==> src/rtl/hypot_pkg.sv <==
// rtl/hypot_pkg.sv - shared state encoding and width helpers for the hypotenuse scheduler
package hypot_pkg;

  typedef enum logic [1:0] {IDLE, SUMSQ, ROOT, DONE} state_t;

  function automatic int sum_w(input int w);
    return 2 * w + 1;
  endfunction

  function automatic int root_w(input int w);
    return w + 1;
  endfunction

  function automatic int id_w(input int n);
    return (n > 1) ? $clog2(n) : 1;
  endfunction

  function automatic int cnt_w(input int nit);
    return (nit > 1) ? $clog2(nit) : 1;
  endfunction

endpackage

==> src/rtl/isqrt_iter.sv <==
// rtl/isqrt_iter.sv - restoring bit-serial integer square root, one root bit per step
module isqrt_iter
  import hypot_pkg::*;
#(
  parameter int SW = 17,
  parameter int RW = 9
) (
  input  logic          clk,
  input  logic          rst,
  input  logic          start,
  input  logic          step,
  input  logic [SW-1:0] radicand,
  output logic          done,
  output logic [RW-1:0] root
);

  localparam int CW = cnt_w(RW);
  localparam int PW = 2 * RW;

  logic [PW-1:0] rad_q;
  logic [RW:0]   rem_q;
  logic [RW-1:0] root_q;
  logic [CW-1:0] cnt_q;
  logic          run_q;

  logic [RW+2:0] rem_sh;
  logic [RW+2:0] trial;
  logic [RW:0]   diff;
  logic          ge;

  // Remainder never exceeds 2*root, so RW+1 bits hold it and the low bits of the difference suffice.
  always_comb begin
    rem_sh = {rem_q, rad_q[PW-1 -: 2]};
    trial  = {1'b0, root_q, 2'b01};
    ge     = (rem_sh >= trial);
    diff   = rem_sh[RW:0] - trial[RW:0];
    root   = {root_q[RW-2:0], ge};
    done   = run_q && step && (cnt_q == '0);
  end

  always_ff @(posedge clk) begin
    if (rst) begin
      rad_q  <= '0;
      rem_q  <= '0;
      root_q <= '0;
      cnt_q  <= '0;
      run_q  <= 1'b0;
    end else if (start) begin
      rad_q  <= {{(PW-SW){1'b0}}, radicand};
      rem_q  <= '0;
      root_q <= '0;
      cnt_q  <= CW'(RW - 1);
      run_q  <= 1'b1;
    end else if (step && run_q) begin
      rad_q  <= {rad_q[PW-3:0], 2'b00};
      rem_q  <= ge ? diff : rem_sh[RW:0];
      root_q <= root;
      if (cnt_q == '0) begin
        run_q <= 1'b0;
      end else begin
        cnt_q <= cnt_q - 1'b1;
      end
    end
  end

endmodule

==> src/rtl/hypot_rr_sched.sv <==
// rtl/hypot_rr_sched.sv - round-robin shared floor(sqrt(x^2+y^2)) engine with tagged response
module hypot_rr_sched
  import hypot_pkg::*;
#(
  parameter  int W    = 8,
  parameter  int NREQ = 2,
  localparam int IW   = id_w(NREQ),
  localparam int SW   = sum_w(W),
  localparam int RW   = root_w(W)
) (
  input  logic              clk,
  input  logic              rst,
  input  logic [NREQ-1:0]   req_valid,
  output logic [NREQ-1:0]   req_ready,
  input  logic [NREQ*W-1:0] req_x,
  input  logic [NREQ*W-1:0] req_y,
  output logic              resp_valid,
  input  logic              resp_ready,
  output logic [IW-1:0]     resp_id,
  output logic [RW-1:0]     resp_root,
  output logic              busy
);

  state_t        state;
  logic [IW-1:0] ptr;
  logic [IW-1:0] id_q;
  logic [IW-1:0] grant;
  logic          found;
  logic [W-1:0]  x_q;
  logic [W-1:0]  y_q;
  logic [SW-1:0] sum_q;
  logic [SW-1:0] xs;
  logic [SW-1:0] ys;
  logic          start_q;
  logic          sq_step;
  logic          sq_done;
  logic [RW-1:0] sq_root;

  // Search starts one past the last winner and wraps, so idle slots are skipped.
  always_comb begin
    int j;
    found = 1'b0;
    grant = '0;
    j     = 0;
    for (int k = 1; k <= NREQ; k++) begin
      j = int'(ptr) + k;
      if (j >= NREQ) j = j - NREQ;
      if (!found && req_valid[j]) begin
        found = 1'b1;
        grant = IW'(j);
      end
    end
  end

  assign req_ready = (state == IDLE && found) ? (NREQ'(1) << grant) : '0;
  assign busy      = (state != IDLE);
  assign xs        = SW'(x_q);
  assign ys        = SW'(y_q);
  assign sq_step   = (state == ROOT) && !start_q;

  isqrt_iter #(
    .SW(SW),
    .RW(RW)
  ) u_isqrt (
    .clk     (clk),
    .rst     (rst),
    .start   (start_q),
    .step    (sq_step),
    .radicand(sum_q),
    .done    (sq_done),
    .root    (sq_root)
  );

  always_ff @(posedge clk) begin
    if (rst) begin
      state      <= IDLE;
      ptr        <= IW'(NREQ - 1);
      id_q       <= '0;
      x_q        <= '0;
      y_q        <= '0;
      sum_q      <= '0;
      start_q    <= 1'b0;
      resp_valid <= 1'b0;
      resp_id    <= '0;
      resp_root  <= '0;
    end else begin
      case (state)
        IDLE: begin
          if (found) begin
            x_q   <= req_x[grant*W +: W];
            y_q   <= req_y[grant*W +: W];
            id_q  <= grant;
            ptr   <= grant;
            state <= SUMSQ;
          end
        end
        SUMSQ: begin
          sum_q   <= xs * xs + ys * ys;
          start_q <= 1'b1;
          state   <= ROOT;
        end
        ROOT: begin
          start_q <= 1'b0;
          if (sq_done) begin
            resp_valid <= 1'b1;
            resp_root  <= sq_root;
            resp_id    <= id_q;
            state      <= DONE;
          end
        end
        DONE: begin
          // Returning to IDLE first leaves a one-cycle bubble before the next accept.
          if (resp_ready) begin
            resp_valid <= 1'b0;
            state      <= IDLE;
          end
        end
        default: state <= IDLE;
      endcase
    end
  end

endmodule
==> config.mk <==
export PLATFORM = ihp-sg13g2
export DESIGN_NAME = hypot_rr_sched
export DESIGN_NICKNAME = d
export VERILOG_FILES = /design/src/rtl/hypot_pkg.sv /design/src/rtl/isqrt_iter.sv /design/src/rtl/hypot_rr_sched.sv
export SDC_FILE = /design/constraint.sdc
export NUM_CORES = 1
export LEC_CHECK = 0
export ABC_CLOCK_PERIOD_IN_PS = 3450
export BUFFER_PORTS_ARGS = -buffer_cell sg13g2_buf_2
export CORE_MARGIN = 35
export CORE_UTILIZATION = 55
export DETAILED_ROUTE_END_ITERATION = 10
export GPL_TIMING_DRIVEN = 1
export PLACE_DENSITY_LB_ADDON = 0.1
export SETUP_SLACK_MARGIN = 0.3
export SLEW_MARGIN = 20
export SYNTH_ARGS = -nofsm -noshare
export SYNTH_HDL_FRONTEND = slang
export SYNTH_SLANG_ARGS = --single-unit
==> constraint.sdc <==
create_clock -name clk -period 3.45 [get_ports clk]
set_input_delay 0.5175 -clock clk [delete_from_list [all_inputs] [get_ports clk]]
set_output_delay 0.5175 -clock clk [all_outputs]
set_load 0.02 [all_outputs]
==> results_dict.tcl, run 1 <==
set metrics [dict create \
    grt.overflow.total 0 \
    clkPwrFrac_pct 26.8 \
    diodes 0 \
    vias 10010 \
    dp_hpwl_um 29610 \
    crit_path_start "y_q[1]" \
    p_switching_mw 1.097 \
    clock-root-buffer "buf_8" \
    core_um2 29640 \
    drt_pass1_iterations 5 \
    hold_ws_ns 0.2955 \
    cts-hold-fix-buffers 0 \
    numCtsBuffers 17 \
    clock-sinks 91 \
    hold_depth 2 \
    ys_ff_latch 91 \
    clk_pin_slew_ns 0.03 \
    setup_violations 0 \
    violations "fanout limit" \
    critPathKind "flip-flop to flip-flop" \
    drive_gt1_share_pct 10.84 \
    layout.nets 1703 \
    yosysSeqAreaShare_pct 26.68 \
    cp-endpoint "sum_q[8]" \
    design.die.area_um2 59680 \
    swShare_pct 28.54 \
    grt_pass1_wl_um 58040 \
    die_w_um 244.3 \
    cellPowerDensity_nw_per_um2 194.8 \
    cts_buffer_depth 2 \
    grt_pass1_vias 9214 \
    r2r-start "y_q[1]" \
    cp_slowest_cell "dfrbpq_2" \
    synth.distinct_cells 37 \
    wl_per_cell_um 22.39 \
    slew_viol_final 0 \
    htreeDepth 4 \
    antenna_left 0 \
    r2r_end "sum_q[8]" \
    r2r_slack_ns 0.06 \
    reg2reg_depth 32 \
    io_buffers 50 \
    yosys-top-cells-area "dfrbpq_1 (27%), xnor2_1 (8.9%), nand2_1 (8.3%)" \
    synth_area_per_cell_um2 12.43 \
    clock_latency_ns 0.31 \
    syn-instance-count 1344 \
    max_freq_mhz 295.1 \
    cts_tree "built" \
    start_util_pct 56.38 \
    required_ns 3.61 \
    mostFrequentLayoutCells "buf_1 (221), nand2_1 (185), nor2_1 (179), a21oi_1 (133), xnor2_1 (103)" \
    grt_max_degree 17 \
    hold_viol 0 \
    yosysTopAreaCellShare_pct 26.68 \
    design_area_um2 19740 \
    worstPathMaxFanout 7 \
    synth_warnings 1 \
    grt_usage_pct 8.088 \
    die_y_um 244.3 \
    status "complete, but fails checks" \
    area_growth_pct 18.12 \
    routed_wl_um 37370 \
    power_frac_seq_pct 40.6 \
    antenna_found_initial 0 \
    rows 45 \
    p_comb_share_pct 32.5 \
    post-route-period-util_pct 98.21 \
    fanout_violations 1 \
    slowest_delay_ns 0.23 \
    holdCritPathClass "flip-flop to flip-flop" \
    nWellTaps 0 \
    gp_congestion 0.5315 \
    syn_area_um2 16710 \
    cpMostUsedCell "buf_1" \
    yosys_most_used_dff "dfrbpq_1" \
    final_common_cell "buf_1" \
    maxCapViolCount 0 \
    ir_worst_vdd_uv 10940 \
    intPower_mw 2.746 \
    drc 0 \
    leakage_nw 696.7 \
    maxSlewHeadroom_pct 82.61 \
    dpl_cell_area_um2 17930 \
    cp.arrival_ns 3.55 \
    drt_iter0_markers 651 \
    critPathCaptureType "flip-flop" \
    rsz0062_at_grt "true" \
    clock_skew_ns 0.02716 \
    tightestPinTransition_ns 0.4361 \
    pin_count 51 \
    start_kind "flip-flop" \
    vias_per_cell 5.998 \
    synth.largest_area_cell "dfrbpq_1" \
    period_needed_ns 3.388 \
]
-- state kept, by name, summed over array words and instances, names as in the netlist, 2 cells and up --
name and cells:
u_isqrt.rad_q 18, sum_q 17, u_isqrt.rem_q 10, resp_root 9
u_isqrt.root_q 9, x_q 8, y_q 8, u_isqrt.cnt_q 4
state 2
-- worst max-delay path: cells and delay by family (launching register included) --
family | cells | cell delay [ns]
compound gates | 6 | 0.61
xor+xnor | 2 | 0.24
buf+inv | 20 | 1.52
flops | 1 | 0.23
mux | 1 | 0.20
simple gates | 3 | 0.42
-- layer usage --
metal	vias up	global-route usage, %	routed length, um
Metal3	339	11.66	14970
Metal4	0	0.1241	2143
Metal1	5175	-	-
Metal2	4497	21.63	20260
Metal5	-	0	0
-- worst min path at each step --
stage	startpoint	to	slack [ns]
floorplan	u_isqrt.rad_q[15]	u_isqrt.rad_q[17]	0.27
global placement	resp_root[3]	resp_root[3]	0.29
detailed placement	resp_root[4]	resp_root[4]	0.29
CTS	resp_root[4]	resp_root[4]	0.30
global route	sum_q[13]	u_isqrt.rad_q[13]	0.29
finish	resp_valid	resp_valid	0.30
-- metrics by stage --
stage	utilization, %	setup WS [ns]	TNS, ns	std cells	total power, mW
after floorplan	-	0.3507	0	1434	2.424
after global placement	60.48	0.05723	0	1546	2.642
after detailed placement	60.48	-0.07680	-0.2288	1546	2.663
after CTS	65.14	0.2271	0	1627	3.772
after global routing	66.60	-0.2071	-1.097	1669	4.041
final	66.60	0.06177	0	1669	3.844
-- cell families after synthesis --
kind of cell,synth area share (%)
simple gates,30.95
compound gates,19.33
buf+inv,8.426
xor+xnor,12.07
flops,26.68
mux,2.498
other cells,0.04343
-- power by group through the flow --
stage	clock network [mW]	registers [mW]	logic (mW)
after detailed placement	0	1.57	1.09
after global routing	1.10	1.57	1.37
after CTS	1.05	1.56	1.16
after floorplan	0	1.54	0.883
final	1.03	1.56	1.25
after global placement	0	1.57	1.07
-- area by class of cell --
| cell class | instances | area, um2 |
|---|---|---|
| clock inverter | 5 | 27.22 |
| tie | 91 | 660.4 |
| inverter | 36 | 199.6 |
| multi-input combinational | 1102 | 10950 |
| fill | 1658 | 9899 |
| clock buffer | 17 | 749.3 |
| sequential | 91 | 4480 |
| timing repair buffer | 327 | 2674 |
-- synth_stat cells, drive strengths merged (17+ instances only) --
cell	count
a21o	22
a21oi	145
a221oi	17
a22oi	40
and2	27
buf	114
dfrbpq	91
inv	36
mux2	23
nand2	197
nand2b	23
nand3	34
nand4	20
nor2	181
nor2b	23
nor3	51
o21ai	102
xnor2	103
xor2	36
-- what timing repair did --
item	4_1_cts	5_1_grt
pin swaps	45	48
resized for setup	40	36
setup buffers	59	42
gates cloned	0	0
setup endpoints to repair	6	7
Power figures use the tool's default switching activity.
==> inputs of run 2 (changes only) <==
--- a/config.mk
+++ b/config.mk
@@ -5,7 +5,7 @@
 export SDC_FILE = /design/constraint.sdc
 export NUM_CORES = 1
 export LEC_CHECK = 0
-export ABC_CLOCK_PERIOD_IN_PS = 3450
+export ABC_CLOCK_PERIOD_IN_PS = 2800
 export BUFFER_PORTS_ARGS = -buffer_cell sg13g2_buf_2
 export CORE_MARGIN = 35
 export CORE_UTILIZATION = 55
==> constraint.sdc (replaced) <==
create_clock -name clk -period 2.8 [get_ports clk]
set_input_delay 0.42 -clock clk [delete_from_list [all_inputs] [get_ports clk]]
set_output_delay 0.42 -clock clk [all_outputs]
set_load 0.02 [all_outputs]
==> results_dict.tcl, run 2 (same netlist as run 1, synthesis figures left out) <==
set metrics [dict create \
    status "complete, but fails checks" \
    violations "fanout limit, setup timing" \
    max_freq_mhz 300.9 \
    tightestPinTransition_ns 0.4268 \
    leakage_nw 603.9 \
    core_um2 29640 \
    clock_skew_ns 0.01351 \
    grt_pass1_wl_um 64610 \
    post-route-period-util_pct 118.7 \
    n_fill_cell 1539 \
    die_y_um 244.3 \
    holdCritPathClass "flip-flop to flip-flop" \
    cellPowerDensity_nw_per_um2 237.9 \
    start_util_pct 56.38 \
    io_buffers 50 \
    pin_count 51 \
    start_kind "flip-flop" \
    routed_wl_um 41350 \
    tns_ns -3.571 \
    numCtsBuffers 17 \
    critPathCaptureType "flip-flop" \
    slew_viol_final 0 \
    r2r-start "y_q[2]" \
    r2r_end "sum_q[6]" \
    layout.nets 1911 \
    grt_max_degree 17 \
    route.metal3.wl_um 16640 \
    diodes 0 \
    largest_register_ffs 18 \
    reg_top3 "u_isqrt.rad_q: 18 flops, sum_q: 17 flops, u_isqrt.rem_q: 10 flops" \
    hold_end "u_isqrt.rad_q[17]" \
    clock_latency_ns 0.31 \
    grt_usage_pct 9.032 \
    mostFrequentLayoutCells "buf_1 (415), nand2_1 (188), nor2_1 (173), a21oi_1 (131), xnor2_1 (103)" \
    period_needed_ns 3.323 \
    cts_buffer_depth 2 \
    fanout_violations 1 \
    drc 0 \
    min_from "u_isqrt.rad_q[15]" \
    place_ws_ns -0.5497 \
    cp.arrival_ns 3.49 \
    max_flop_register "u_isqrt.rad_q" \
    r2r_slack_ns -0.52 \
    final_util_pct 73.28 \
    cpMostUsedCell "buf_1" \
    hold_depth 2 \
    nWellTaps 0 \
    clock-root-buffer "buf_8" \
    design.die.area_um2 59680 \
    slowest_delay_ns 0.23 \
    grt_pass1_vias 10330 \
    area_growth_pct 29.97 \
    maxCapViolCount 0 \
    worstPathMaxFanout 7 \
    hold_viol 0 \
    metal2_length_um 21950 \
    die_w_um 244.3 \
    maxSlewHeadroom_pct 82.98 \
    reg2reg_depth 33 \
    antenna_found_initial 0 \
    drive_gt1_share_pct 11.45 \
    rows 45 \
    clk_pin_slew_ns 0.03 \
    vias_per_cell 5.794 \
    setup_violations 8 \
    htreeDepth 4 \
    grt.overflow.total 0 \
    final_common_cell "buf_1" \
    cts_tree "built" \
    wl_per_cell_um 21.91 \
    drt_iter0_markers 516 \
    drt_pass1_iterations 5 \
    required_ns 2.96 \
    vias 10930 \
    gp_congestion 0.5077 \
    worst_slack_ns -0.5234 \
    dp_hpwl_um 31630 \
    antenna_left 0 \
    rsz0062_at_grt "true" \
    cp_slowest_cell "dfrbpq_2" \
    cts-hold-fix-buffers 0 \
    ir_worst_vdd_uv 7936 \
    critPathKind "flip-flop to flip-flop" \
    wl_metal4_um 2753 \
    clock-sinks 91 \
]
[run 2: final cells by class]
type / instances / area [um2] / share of cell area (%)
tie cells: 91 / 660.4 / 3.041
clock buffers: 27 / 821.9 / 3.784
repair buffers: 535 / 4502 / 20.73
clock inverters: 5 / 27.22 / 0.1253
flip-flops and latches: 91 / 4480 / 20.63
inverters: 36 / 201.4 / 0.9273
multi-input cells: 1102 / 11030 / 50.77
[run 2: where the power goes]
group | internal [mW] | switching [mW]
Clock | 0.901 | 0.444
Combinational | 0.884 | 1.02
Sequential | 1.87 | 0.0484
Total | 3.65 | 1.51
[run 2: worst max-delay path, delay by kind of cell (launching register included)]
family	cells	cell delay, ns
buffers and inverters	23	1.61
multiplexers	1	0.20
AND/OR/NAND/NOR	3	0.35
XOR/XNOR	4	0.54
AO/OA/AOI/OAI	2	0.26
flip-flops	1	0.23
[run 2: per-layer routing]
layer   track usage [%]  vias to the layer above  part of all wire, %
Metal3            13.03                      430                   40
Metal4           0.4819                        2                  6.7
Metal5                0                        -               0.0048
Metal2            23.80                     4893                   53
Metal1                -                     5609                    -
[run 2: repair_timing]
item / CTS / global route
setup buffers: 72 / 19
setup endpoints to repair: 15 / 23
gates resized for setup: 64 / 24
pin swaps: 64 / 36
[run 2: how the worst max path moves through the flow]
| stage | start | to | slack [ns] | cells past startpoint |
|---|---|---|---|---|
| floorplan | y_q[1] | sum_q[15] | -0.23 | 24 |
| global placement | y_q[1] | sum_q[15] | -0.40 | 25 |
| detailed placement | y_q[5] | sum_q[16] | -0.55 | 25 |
| CTS | y_q[1] | sum_q[16] | -0.39 | 25 |
| global route | y_q[2] | sum_q[16] | -0.78 | 27 |
| finish | y_q[2] | sum_q[6] | -0.52 | 33 |
[run 2: stage by stage]
| step | hold WS (ns) | power (mW) | std cells | cell area [um2] |
|---|---|---|---|---|
| final | 0.2945 | 5.167 | 1887 | 21720 |
| after global routing | 0.2704 | 5.416 | 1887 | 21720 |
| after CTS | 0.2760 | 5.066 | 1868 | 21480 |
| after detailed placement | 0.2895 | 3.482 | 1764 | 19800 |
| after global placement | 0.2832 | 3.444 | 1764 | 19800 |
| after floorplan | 0.2733 | 3.000 | 1434 | 17400 |
==> inputs of run 3 (changes only) <==
--- a/config.mk
+++ b/config.mk
@@ -7,7 +7,7 @@
 export LEC_CHECK = 0
 export ABC_CLOCK_PERIOD_IN_PS = 2800
 export BUFFER_PORTS_ARGS = -buffer_cell sg13g2_buf_2
-export CORE_MARGIN = 35
+export CORE_MARGIN = 20
 export CORE_UTILIZATION = 55
 export DETAILED_ROUTE_END_ITERATION = 10
 export GPL_TIMING_DRIVEN = 1
@@ -16,4 +16,5 @@
 export SLEW_MARGIN = 20
 export SYNTH_ARGS = -nofsm -noshare
 export SYNTH_HDL_FRONTEND = slang
+export SYNTH_HIERARCHICAL = 1
 export SYNTH_SLANG_ARGS = --single-unit
==> results_dict.tcl, run 3 <==
set metrics [dict create \
    status "complete, but fails checks" \
    violations "fanout limit, setup timing" \
    mostFrequentLayoutCells "buf_1 (425), nand2_1 (180), nor2_1 (154), a21oi_1 (141), buf_2 (116)" \
    antenna_left 0 \
    final_common_cell "buf_1" \
    clk_pin_slew_ns 0.03 \
    path_cells "mux2_1, a221oi_1, o21ai_1, buf_2, a221oi_1, buf_2, xnor2_1, xnor2_1, xnor2_1, buf_2, xnor2_1, xnor2_1, nand2b_2, a22oi_1, a21o_2, nand3_1, a221oi_1, nand3b_1, buf_1, a21o_1, o21ai_1, a221oi_1" \
    drt_iter0_markers 597 \
    start_util_pct 56.88 \
    die_w_um 223.3 \
    yosysTopAreaCellShare_pct 24.13 \
    grt.overflow.total 0 \
    wl_per_cell_um 20.51 \
    period_needed_ns 2.977 \
    die_y_um 223.3 \
    tns_ns -0.6199 \
    reg_top3 "u_isqrt/rad_q: 18 flops, sum_q: 17 flops, u_isqrt/rem_q: 10 flops" \
    diodes 0 \
    max_flop_register "u_isqrt/rad_q" \
    numCtsBuffers 17 \
    cellPowerDensity_nw_per_um2 213.7 \
    nWellTaps 0 \
    dpl_cell_area_um2 21660 \
    grt_pass1_vias 11140 \
    swShare_pct 28.46 \
    clock_latency_ns 0.30 \
    rsz0062_at_grt "true" \
    ir_worst_vdd_uv 8314 \
    synth_warnings 4 \
    yosys-top-cells-area "dfrbpq_1 (24%), xnor2_1 (7.9%), a21oi_1 (7.4%)" \
    leakage_nw 698.0 \
    cpMostUsedCell "xnor2_1" \
    routed_wl_um 41560 \
    start_kind "flip-flop" \
    p_switching_mw 1.401 \
    synth.distinct_cells 41 \
    clkPwrFrac_pct 26.8 \
    cts_tree "built" \
    p_total_mw 4.924 \
    dp_hpwl_um 33470 \
    power_frac_seq_pct 38.9 \
    slowest_delay_ns 0.21 \
    place_inst 1957 \
    drive_gt1_share_pct 10.76 \
    cp_slowest_cell "dfrbpq_2" \
    intPower_mw 3.522 \
    final_util_pct 70.92 \
    max_freq_mhz 335.9 \
    drt_pass1_iterations 5 \
    pin_count 51 \
    tightestPinTransition_ns 0.4096 \
    rows 47 \
    cts_buffer_depth 2 \
    worst_slack_ns -0.1771 \
    design_area_um2 23040 \
    area_growth_pct 24.68 \
    p_comb_share_pct 34.3 \
    slew_viol_final 0 \
    synth_common_cells "nand2_1 (185), nor2_1 (157), a21oi_1 (150), o21ai_1 (107), xnor2_1 (100)" \
    synth.largest_area_cell "dfrbpq_1" \
    critPathCaptureType "flip-flop" \
    maxCapViolCount 0 \
    cp.arrival_ns 3.14 \
    ys_ff_latch 91 \
    post-route-period-util_pct 106.3 \
    layout.nets 2051 \
    hold_ws_ns 0.2970 \
    clock_skew_ns 0.005493 \
    required_ns 2.96 \
    cts-hold-fix-buffers 0 \
    largest_register_ffs 18 \
    synth_area_per_cell_um2 12.44 \
    vias_per_cell 5.700 \
    r2r_slack_ns -0.18 \
    clock-sinks 91 \
    vias 11550 \
    setup_violations 6 \
    yosys_most_used_dff "dfrbpq_1" \
    yosysMostFrequentCell "nand2_1" \
    grt_pass1_wl_um 66410 \
    antenna_found_initial 0 \
    worstPathMaxFanout 4 \
    hold_viol 0 \
    fin_cells 2026 \
    fanout_violations 1 \
    holdCritPathClass "flip-flop to flip-flop" \
    htreeDepth 4 \
    design.die.area_um2 49860 \
    syn-instance-count 1486 \
    drc 0 \
    core_um2 32490 \
    yosysSeqAreaShare_pct 24.13 \
    clock-root-buffer "buf_8" \
    place_ws_ns -0.2093 \
    grt_max_degree 17 \
    maxSlewHeadroom_pct 83.66 \
    syn_area_um2 18480 \
    gp_congestion 0.5876 \
    io_buffers 50 \
    grt_usage_pct 10.81 \
    critPathKind "flip-flop to flip-flop" \
]
## run 3: cell families after synthesis
kind of cell | count (synthesis) | synth area share [%]
DFF | 91 | 24.13
AOI/OAI and AO/OA | 360 | 19.68
muxes | 36 | 3.535
xor gates and xnor gates | 135 | 10.60
other | 2 | 0.07855
and+or+nand+nor | 686 | 32.34
buffers and inverters | 176 | 9.633
## run 3: path summary, 6_finish.rpt
| path | from | endpoint | cells after the start |
|---|---|---|---|
| worst max-delay path | y_q[5] | sum_q[16] | 22 |
| worst min-delay path | sum_q[1] | sum_q[1] | 2 |
| worst max register to register | y_q[5] | sum_q[16] | 22 |
| worst min register to register | sum_q[1] | sum_q[1] | 2 |
## run 3: repair_timing
| item | 4_1_cts | 5_1_grt |
|---|---|---|
| setup endpoints to repair | 8 | 10 |
| pin swaps | 39 | 41 |
| gates resized for setup | 33 | 27 |
| setup buffers | 16 | 22 |
## run 3: power by group through the flow
stage	Clock [mW]	Sequential, mW	Combinational [mW]
after CTS	1.34	1.91	1.63
after floorplan	0	1.90	1.16
final	1.32	1.91	1.69
after detailed placement	0	1.92	1.58
after global placement	0	1.92	1.55
after global routing	1.40	1.92	1.85
## run 3: layout make-up
class	instances	area, um2
clock buffer	26	814.7
timing repair buffer	556	4492
fill	1706	9449
multi-input combinational	1217	12350
clock inverter	5	27.22
inverter	40	225.0
sequential	91	4474
tie	91	660.4
## run 3: critical path, delay by kind of cell, from the launching register on
| kind | cells | cell delay (ns) |
|---|---|---|
| and+or+nand+nor | 3 | 0.26 |
| buffers and inverters | 4 | 0.43 |
| xor gates and xnor gates | 5 | 0.58 |
| AOI/OAI and AO/OA | 9 | 1.17 |
| DFF | 1 | 0.21 |
| muxes | 1 | 0.18 |
## run 3: per-layer routing
layer	vias up	global-route usage, %	wire, um
Metal1	6147	-	-
Metal3	332	18.25	19070
Metal4	0	0	1827
Metal2	5069	25.74	20660
Metal5	-	0	0
